--- config.mk ---
export PLATFORM = asap7
export DESIGN_NAME = i2c_datapath
export DESIGN_NICKNAME = d
export VERILOG_FILES = /design/src/rtl/i2c_datapath.sv
export SDC_FILE = /design/constraint.sdc
export NUM_CORES = 1
export LEC_CHECK = 0
export BUFFER_PORTS_ARGS = -buffer_cell BUFx3_ASAP7_75t_R
export CAP_MARGIN = 20
export CELL_PAD_IN_SITES_DETAIL_PLACEMENT = 0
export CELL_PAD_IN_SITES_GLOBAL_PLACEMENT = 1
export CORE_MARGIN = 1.2
export CORE_UTILIZATION = 40
export CORNER = TC
export DETAILED_ROUTE_END_ITERATION = 16
export PLACE_DENSITY = 0.84
export SYNTH_ARGS = -nofsm -noshare
export SYNTH_HDL_FRONTEND = slang
export SYNTH_SLANG_ARGS = --single-unit
export TNS_END_PERCENT = 100
--- constraint.sdc ---
# times in ps, capacitances in fF
create_clock -name clock -period 610 [get_ports clock]
set_clock_uncertainty 10 [all_clocks]
set_input_delay 152.5 -clock clock [delete_from_list [all_inputs] [get_ports clock]]
set_output_delay 152.5 -clock clock [all_outputs]
set_load 5 [all_outputs]
--- src/rtl/i2c_datapath.sv ---
// rtl/i2c_datapath.sv - bit-level I2C datapath: SCL divider, transmit shifter, SDA mux, ack capture
//
// Ports:
//   clock        in   system clock, rising edge
//   Reset        in   asynchronous, active-high
//   BaudEnable   in   1 = run SCL divider; 0 = SCL held high, divider cleared
//   WriteLoad    in   load WriteData into the shift register (highest priority)
//   ShiftorHold  in   one-cycle pulse: shift register left by one
//   Select       in   SDA source: 1 = shift register MSB, 0 = StartStopAck
//   StartStopAck in   SDA level when Select = 0
//   ReadOrWrite  in   1 = release SDA and sample the acknowledge on SCL rise
//   WriteData    in   byte to transmit
//   SDA_in       in   SDA pad input (asynchronous)
//   ClockI2C     out  registered SCL level
//   SDA_oe       out  1 = pull SDA low, 0 = release
//   SDA_level    out  registered intended SDA level
//   AckReceived  out  last captured acknowledge, 1 = slave pulled SDA low
//   AckValid     out  one-cycle pulse when AckReceived updates
//   ShiftData    out  current shift register contents

module i2c_datapath #(
  parameter int HALF_PERIOD = 500
) (
  input  logic       clock,
  input  logic       Reset,
  input  logic       BaudEnable,
  input  logic       WriteLoad,
  input  logic       ShiftorHold,
  input  logic       Select,
  input  logic       StartStopAck,
  input  logic       ReadOrWrite,
  input  logic [7:0] WriteData,
  input  logic       SDA_in,
  output logic       ClockI2C,
  output logic       SDA_oe,
  output logic       SDA_level,
  output logic       AckReceived,
  output logic       AckValid,
  output logic [7:0] ShiftData
);

  localparam logic [15:0] LP_DIV_MAX = 16'(HALF_PERIOD - 1);

  logic [15:0] r_div;
  logic        r_scl;
  logic [7:0]  r_shift;
  logic        r_sda_level;
  logic        r_sda_oe;
  logic        r_sync1;
  logic        r_sync2;
  logic        r_ack;
  logic        r_ack_valid;

  logic        w_div_wrap;
  logic        w_scl_rise;
  logic        w_level;

  // The toggle happens on the edge that ends this cycle; scl_rise marks the
  // cycle whose edge drives SCL from low to high.
  assign w_div_wrap = BaudEnable && (r_div == LP_DIV_MAX);
  assign w_scl_rise = w_div_wrap && !r_scl;

  // Reading releases the line regardless of the selected source.
  assign w_level = ReadOrWrite ? 1'b1 : (Select ? r_shift[7] : StartStopAck);

  // Baud divider and SCL; disabling discards any partial half-period.
  always_ff @(posedge clock or posedge Reset) begin
    if (Reset) begin
      r_div <= 16'd0;
      r_scl <= 1'b1;
    end else if (!BaudEnable) begin
      r_div <= 16'd0;
      r_scl <= 1'b1;
    end else if (w_div_wrap) begin
      r_div <= 16'd0;
      r_scl <= ~r_scl;
    end else begin
      r_div <= r_div + 16'd1;
    end
  end

  // Transmit shift register: load beats shift.
  always_ff @(posedge clock or posedge Reset) begin
    if (Reset) begin
      r_shift <= 8'h00;
    end else if (WriteLoad) begin
      r_shift <= WriteData;
    end else if (ShiftorHold) begin
      r_shift <= {r_shift[6:0], 1'b0};
    end
  end

  // Registered SDA drive; the pad itself is tied low, so oe is the inverse level.
  always_ff @(posedge clock or posedge Reset) begin
    if (Reset) begin
      r_sda_level <= 1'b1;
      r_sda_oe    <= 1'b0;
    end else begin
      r_sda_level <= w_level;
      r_sda_oe    <= ~w_level;
    end
  end

  // SDA input synchronizer and acknowledge capture. The captured value is
  // sticky across transfers until the next capture.
  always_ff @(posedge clock or posedge Reset) begin
    if (Reset) begin
      r_sync1     <= 1'b1;
      r_sync2     <= 1'b1;
      r_ack       <= 1'b0;
      r_ack_valid <= 1'b0;
    end else begin
      r_sync1     <= SDA_in;
      r_sync2     <= r_sync1;
      r_ack_valid <= 1'b0;
      if (ReadOrWrite && w_scl_rise) begin
        r_ack       <= ~r_sync2;
        r_ack_valid <= 1'b1;
      end
    end
  end

  assign ClockI2C    = r_scl;
  assign SDA_oe      = r_sda_oe;
  assign SDA_level   = r_sda_level;
  assign AckReceived = r_ack;
  assign AckValid    = r_ack_valid;
  assign ShiftData   = r_shift;

endmodule

==> metrics.txt, run 1 <==
status complete, no violations; detailed-placement wirelength estimate about 300 um; critical-path maximum fanout 4; Switching Fraction 0.310; CTS resizes 0; unrepaired setup endpoints after global routing no; number of primary I/O pins 30; wirelength, routed approximately 370 um; combinational share of power 0.192; switching component of the power between 30 and 40 uW; Overflow after GRT 0; Vert. Die Dim just under 10 um; first-pass GRT wire length between 600 and 700 um; worst path arrival time about 170 ps; Area Growth Syn to Fin 26.8%; Max-Cap Viols 0; CTS tree done; post-synthesis cell area 21.9 um^2; pin slew with the least headroom to its limit roughly 180 ps; vias in the first global route 1482; top-area cell type share of the netlist area 0.537; x dimension of the die 9.80 um; most frequent cells in the layout DFFASRHQNx1 (31), TIEHIx1 (31), BUFx3 (30), INVx1 (21), NAND2x1 (18); via-per-instance ratio about 5.8; via count approximately 1500; total power divided by cell area 3750 nW/um^2; starting density of the core 0.425; setup violation total in the final timing report 0; drt first-iter violations 14; Post-Synthesis Cells ~140; post-route clock period utilization 0.543; cell count after placement ~250; syn avg cell area 0.152 um^2; number of nets still failing antenna checks after routing 0; Post-Layout Cell Count 260; hold buffers post-CTS 0; Worst-path clk slew between 20 and 30 ps; FP Rows 26; most instantiated flip-flop cell in the synthesis netlist DFFASRHQNx1; later-pin clock latency in the skew report between 40 and 50 ps; Async S/R FF share, synth 1.00; top cells by area, synth DFFASRHQNx1 (54%), NAND2x1 (7.2%), INVx1 (4.2%), AO21x1 (4.0%), OA211x2 (3.7%); fraction of layout cells with a size suffix above 1 0.337; path category of the worst min-delay check reg -> reg; number of warnings printed during yosys synthesis 1; remaining max-slew budget at the tightest pin 0.453; final core utilization 0.539; summed negative setup slack over all endpoints 0 ps; Antenna diodes 0; cell at the root of the clock tree BUFx2; maximum number of pins on one net before global-route repair 21; Worst EP required approximately 450 ps; register area share after synthesis 0.537; Worst Path Class, Setup reg -> out; router iterations before antenna repair 2; buffers inserted during post-CTS setup optimization 0; number of hold violations in the final report 0; internal power around 72 uW; number of remaining DRC errors 0; Peak supply drop between 700 and 800 uV; clock sink count 31; global-route total usage across every layer 0.0525; sequential fraction of design power 0.426; Clock Path Buffers 2; deepest level of the CTS H-tree 2; Clk network pwr share 0.382; Cell variety after synth 29; weighted congestion at the end of routability-driven global placement 0.527; final net count between 200 and 250; Port Buffer Count 29; placeable core region about 52 um^2; most area-hungry cell type in the Yosys netlist DFFASRHQNx1; flop and latch count out of synthesis 31; Final Max Slew Viols 0; Lkg Pwr roughly 0.019 uW; type of destination of the critical path output port; Die Footprint 96.0 um^2; Routed wire per std cell approximately 1.4 um; type of element launching the critical path register; max frequency between 3 and 4 GHz; Final Critical Period approximately 330 ps; Num CTS Buffers 5
Yosys cell counts (3+ instances only):
master and count:
NAND2x1 18, INVx1 21, AO21x1 10, OR4x1 3
OR5x1 3, OAI21x1 4, OA211x2 7, AND3x1 6
AND3x2 7, AND2x2 3, OA21x2 3, OR2x2 5
DFFASRHQNx1 31, BUFx2 3, OR3x1 6
cell type report:
cell class | instances | area [um^2]
multi-input combinational | 87 | 8.82
tap | 52 | 1.52
sequential | 31 | 11.8
tie | 31 | 1.36
timing repair buffer | 30 | 2.62
inverter | 21 | 0.919
fill | 271 | 23.8
clock buffer | 8 | 0.787
cells by family after synthesis:
family,Yosys count,share of synthesized area
AOI/OAI and AO/OA,26,0.123
DFF,31,0.537
xor gates and xnor gates,2,0.0146
buffers and inverters,25,0.0586
other,1,0.00200
and+or+nand+nor,59,0.266
metal layers:
layer,track usage,share of wire,wire (um)
M7,0,0,0
M4,0.0212,0.070,26
M6,0,0,0
M5,0.0268,0.062,23
M2,0.115,0.38,143
M3,0.0955,0.48,178
power groups by stage:
stage | clock network [uW] | registers [uW] | logic (uW)
CTS | 40.6 | 44.4 | 20.1
detailed placement | 0 | 45.7 | 20.0
global route | 42.4 | 44.6 | 21.2
global placement | 0 | 45.6 | 19.8
finish | 39.8 | 44.4 | 20.0
floorplan | 0 | 45.4 | 13.7
through the flow:
stage | hold slack [ps] | setup WS [ps] | area, um^2 | power [uW]
3_3_place_gp | 38.0 | 293 | 27.0 | 65.5
3_5_place_dp | 37.9 | 292 | 27.0 | 65.8
6_report | 36.7 | 279 | 27.8 | 104
2_1_floorplan | 36.6 | 312 | 23.2 | 59.1
5_1_grt | 40.0 | 269 | 27.8 | 108
4_1_cts | 36.7 | 277 | 27.8 | 105
path summary, 6_finish.rpt:
kind	slack [ps]	depth (start not counted)	end	start
max	279	2	ClockI2C	ClockI2C
min	37	1	r_sync2	r_sync1
max reg2reg	327	4	r_div[12]	r_div[0]
min reg2reg	37	1	r_sync2	r_sync1
max in group asynchronous	349	3	r_sync1	Reset
min in group asynchronous	127	2	ShiftData[7]	Reset
worst max-delay path, stage by stage (launching register included):
cell	delay, ps
DFFASRHQNx1	77
INVx1	16
BUFx3	25
sequential cells by signal, indices dropped and copies added, names as in the netlist:
signal       flops
r_sync2          1
r_div           16
AckReceived      1
ShiftData        8
SDA_oe           1
ClockI2C         1
AckValid         1
r_sync1          1
SDA_level        1
No activity file was read; power rests on OpenSTA's default activity.
==> run 2, diff against run 1 <==
--- a/config.mk
+++ b/config.mk
@@ -13,7 +13,7 @@
 export CORE_UTILIZATION = 40
 export CORNER = TC
 export DETAILED_ROUTE_END_ITERATION = 16
-export PLACE_DENSITY = 0.84
+export PLACE_DENSITY = 0.87
 export SYNTH_ARGS = -nofsm -noshare
 export SYNTH_HDL_FRONTEND = slang
 export SYNTH_SLANG_ARGS = --single-unit
==> constraint.sdc (replaced) <==
# times in ps, capacitances in fF
create_clock -name clock -period 270 [get_ports clock]
set_clock_uncertainty 10 [all_clocks]
set_input_delay 67.5 -clock clock [delete_from_list [all_inputs] [get_ports clock]]
set_output_delay 67.5 -clock clock [all_outputs]
set_load 5 [all_outputs]
==> run 2 against run 1 <==
Die area did not move. Global-route usage barely moved. Register-to-register slack got worse by 320 ps. Non-clock buffer count rose by 13. Sequential cell count did not move.
==> metrics.txt, run 2 (synthesis results as in run 1) <==
Die Footprint slightly below 100 um^2; most common library cell in the layout ignoring fill and taps BUFx3; cell at the root of the clock tree BUFx2; setup violation total in the final timing report 0; clock sink count 31; smallest hold slack about 20 ps; unrepaired setup endpoints after global routing no; startpoint of the most critical register-to-register path r_div[4]; wire length on M2 140 um; vias in the first global route between 1000 and 1500; Worst Slack Setup Final about 7.9 ps; total power divided by cell area 8040 nW/um^2; pin slew with the least headroom to its limit between 50 and 60 ps; Routed wire per std cell around 1.4 um; detailed-placement wirelength estimate 300 um; Critical Path Max Stage Delay about 74 ps; Final Critical Period approximately 260 ps; CP max stage cell DFFASRHQNx1; drt first-iter violations 39; Peak supply drop between 1500 and 2000 uV; internal power 159 uW; maximum number of pins on one net before global-route repair 17; status complete, no violations; M3 wire length 181 um; starting density of the core 0.425; series of cell instances along the critical path OR5x1 > OR3x2 > OR4x1 > OA21x2; weighted congestion at the end of routability-driven global placement 0.547; switching component of the power about 73 uW; remaining max-slew budget at the tightest pin 0.818; number of nets still failing antenna checks after routing 0; final net count roughly 240; wirelength, routed approximately 380 um; worst path arrival time 297 ps; deepest level of the CTS H-tree 2; dpl ws 13.1 ps; Final Max Slew Viols 0; Area Growth Syn to Fin 31.6%; number of hold violations in the final report 0; Clk network pwr share 0.363; type of element launching the critical path register; Lkg Pwr 0.0207 uW; max frequency ~3.8 GHz; CTS tree done; later-pin clock latency in the skew report between 40 and 50 ps; final core utilization 0.559; first-pass GRT wire length roughly 650 um; number of remaining DRC errors 0; area of all placed cells without fillers between 20 and 30 um^2; Worst Path Class, Setup reg -> reg; Switching Fraction 0.316; cell area after placement 28.0 um^2; Vert. Die Dim 9.80 um; type of destination of the critical path register; buffers inserted during post-CTS setup optimization 0; Worst Min Path Start SDA_in; number of primary I/O pins 30; Max-Cap Viols 0; Num CTS Buffers 5; combinational share of power 0.208; Worst EP required slightly above 300 ps; via-per-instance ratio 5.66; uppermost signal routing layer after detailed routing M5; summed negative setup slack over all endpoints 0 ps; global-route total usage across every layer 0.0522; register with the most flip-flops r_div; Antenna diodes 0; post-route clock period utilization 0.971; FP Rows 26; placeable core region a little over 50 um^2; max FFs per register 16; Port Buffer Count 29; Clock Path Buffers 2; critical-path maximum fanout 5; x dimension of the die around 9.8 um; Overflow after GRT 0; fraction of layout cells with a size suffix above 1 0.376; length of routed M4 wiring roughly 30 um; sequential fraction of design power 0.429; Worst-path clk slew 28 ps; router iterations before antenna repair 2; critical path startpoint r_div[4]; most frequent cells in the layout BUFx3 (42), DFFASRHQNx1 (31), TIEHIx1 (31), INVx1 (21), NAND2x1 (18); Worst R2R Setup Slack about 8 ps; via count between 1500 and 2000; path category of the worst min-delay check in -> reg
run 2: repair_timing:
item                      4_1_cts  5_1_grt
hold buffers                    0        1
resized for setup               0        0
hold endpoints to repair        0        1
run 2: layer usage:
metal,GRT usage,vias up
M7,0,-
M6,0,0
M5,0.0251,0
M4,0.0237,26
M3,0.0961,76
M2,0.112,840
M1,-,602
run 2: path summary, 6_finish.rpt:
check	endpoint	cells past startpoint
max	AckReceived	4
max in group asynchronous	r_sync1	3
min in group asynchronous	SDA_oe	3
max reg2reg	AckReceived	4
min reg2reg	r_sync2	1
min	r_sync1	2
run 2: cell type report:
cell class | count | area [um^2]
Tap cell | 52 | 1.52
Timing Repair Buffer | 43 | 3.75
Fill cell | 303 | 22.7
Inverter | 21 | 0.919
Clock buffer | 8 | 0.714
Multi-Input combinational cell | 87 | 8.82
Sequential cell | 31 | 11.8
Tie cell | 31 | 1.36
run 2: worst max-delay path: cells and delay by family, from the launching register on:
kind	cells	cell delay, ps
AO/OA/AOI/OAI	1	18
AND/OR/NAND/NOR	3	154
flip-flops	1	74
run 2: power groups by stage:
stage | Clock [uW] | Sequential, uW | Combinational [uW]
detailed placement | 0 | 102 | 48.1
floorplan | 0 | 103 | 30.9
global route | 90.9 | 99.7 | 50.9
global placement | 0 | 102 | 47.9
finish | 84.3 | 99.4 | 48.2
CTS | 86.1 | 99.4 | 48.1
run 2: per-stage QoR:
step	total power [uW]	cells
5_1_grt	241	273
4_1_cts	234	272
3_3_place_gp	150	264
2_1_floorplan	134	174
6_report	232	273
3_5_place_dp	150	264
==> run 3, diff against run 2 <==
--- a/config.mk
+++ b/config.mk
@@ -12,6 +12,7 @@
 export CORE_MARGIN = 1.2
 export CORE_UTILIZATION = 40
 export CORNER = TC
+export CTS_BUF_LIST = BUFx2_ASAP7_75t_R BUFx4_ASAP7_75t_R BUFx8_ASAP7_75t_R
 export DETAILED_ROUTE_END_ITERATION = 16
 export PLACE_DENSITY = 0.87
 export SYNTH_ARGS = -nofsm -noshare
==> run 3 against run 2 <==
Final area fell by 0.51%. Core utilization fell by 0.28 points. Critical path depth did not move.
==> metrics.txt, run 3 (synthesis results as in run 1) <==
most frequent cells in the layout BUFx3 (42), DFFASRHQNx1 (31), TIEHIx1 (31), INVx1 (21), NAND2x1 (18); CP delay by family, top simple AND/OR/NAND/NOR gates; most common library cell in the layout ignoring fill and taps BUFx3; Final Critical Period 261 ps; number of hold violations in the final report 0; Routed wire per std cell between 1 and 1.5 um; max frequency roughly 3.8 GHz; x dimension of the die 9.80 um; Worst EP required 305 ps; type of destination of the critical path register; FP Rows 26; Port Buffer Count 29; total power divided by cell area 7580 nW/um^2; cell at the root of the clock tree BUFx2; number of remaining DRC errors 0; via-per-instance ratio between 5 and 6; Num CTS Buffers 5; Final Max Slew Viols 0; Die Footprint about 96 um^2; vias in the first global route 1491; register with the most flip-flops r_div; final core utilization 0.556; CTS tree done; placeable core region between 50 and 60 um^2; buffers inserted during post-CTS setup optimization 0; Worst Path Class, Setup reg -> reg; status complete, no violations; pin slew with the least headroom to its limit 58.4 ps; CP max stage cell DFFASRHQNx1; later-pin clock latency in the skew report 50 ps; max FFs per register 16; number of nets still failing antenna checks after routing 0; critical-path maximum fanout 5; via count about 1500; wirelength, routed 373 um; clock sink count 31; post-layout power 217 uW; path category of the worst min-delay check in -> reg; Lkg Pwr ~0.020 uW; smallest hold slack 19.5 ps; combined buffer and inverter count along the critical path 0; global-route total usage across every layer 0.0525; starting density of the core 0.425; unrepaired setup endpoints after global routing no; remaining max-slew budget at the tightest pin 0.818; weighted congestion at the end of routability-driven global placement approximately 0.55; maximum number of pins on one net before global-route repair 17; setup violation total in the final timing report 0; Antenna diodes 0; Overflow after GRT 0; number of primary I/O pins 30; fraction of layout cells with a size suffix above 1 0.376; series of cell instances along the critical path OR5x1 > OR3x2 > OR4x1 > OA21x2; deepest level of the CTS H-tree 2; Max-Cap Viols 0; first-pass GRT wire length 651 um; Area Growth Syn to Fin 31.0%; Peak supply drop approximately 1400 uV; Filler Cell Count approximately 300; router iterations before antenna repair 3; type of element launching the critical path register; detailed-placement wirelength estimate around 300 um; total area of multi-input combinational cells roughly 8.8 um^2; Vert. Die Dim ~9.8 um; Worst-path clk slew 28 ps; final net count about 240; post-route clock period utilization 0.965; Critical Path Max Stage Delay ~74 ps; worst path arrival time between 200 and 300 ps; Clock Path Buffers 2; drt first-iter violations 40; Sequential cell area between 10 and 15 um^2; summed negative setup slack over all endpoints 0 ps
==> run 3: path summary, 6_finish.rpt <==
kind | start | end | slack [ps] | cells past startpoint
max in group asynchronous | Reset | r_sync2 | 182 | 3
min reg2reg | r_sync1 | r_sync2 | 36 | 1
max | r_div[4] | AckReceived | 9 | 4
min | SDA_in | r_sync1 | 20 | 2
max reg2reg | r_div[4] | AckReceived | 9 | 4
min in group asynchronous | Reset | SDA_oe | 26 | 3
==> run 3: stage by stage <==
stage / setup WS, ps / std cells / cell area (um^2)
after floorplan: 9.42 / 174 / 23.2
after global placement: 14.6 / 264 / 28.0
after detailed placement: 13.1 / 264 / 28.0
after CTS: 8.07 / 272 / 28.6
after global routing: 2.23 / 273 / 28.7
final: 9.35 / 273 / 28.7
==> run 3: timing repair <==
item                      CTS  global route
resized for setup           0             0
hold buffers                0             1
hold endpoints to repair    0             1
==> run 3: layout make-up <==
cell class | count | area share
Timing Repair Buffer | 43 | 0.131
Sequential cell | 31 | 0.410
Tie cell | 31 | 0.0473
Clock inverter | 1 | 0.00203
Inverter | 21 | 0.0320
Tap cell | 52 | 0.0529
Multi-Input combinational cell | 87 | 0.308
Clock buffer | 7 | 0.0178
==> run 3: worst register-to-register path, stage delays in order, from the launching register on <==
cell	delay [ps]
DFFASRHQNx1	74
OR5x1	62
OR3x2	51
OR4x1	41
OA21x2	18
==> run 3: per-layer routing <==
metal / GRT usage / up-vias / wire length, um
M6: 0 / 0 / 0
M4: 0.0225 / 27 / 30
M3: 0.0961 / 74 / 178
M1: - / 602 / -
M5: 0.0289 / 0 / 24
M7: 0 / - / 0
M2: 0.111 / 825 / 139
==> run 3: power breakdown <==
| part | leakage (uW) | total, uW | internal, uW | switching [uW] |
|---|---|---|---|---|
| Sequential | 0.00491 | 99.4 | 95.7 | 3.73 |
| Combinational | 0.0150 | 48.1 | 21.5 | 26.6 |
| Clock | 0.000529 | 69.7 | 26.9 | 42.8 |
| Total | 0.0205 | 217 | 144 | 73.1 |
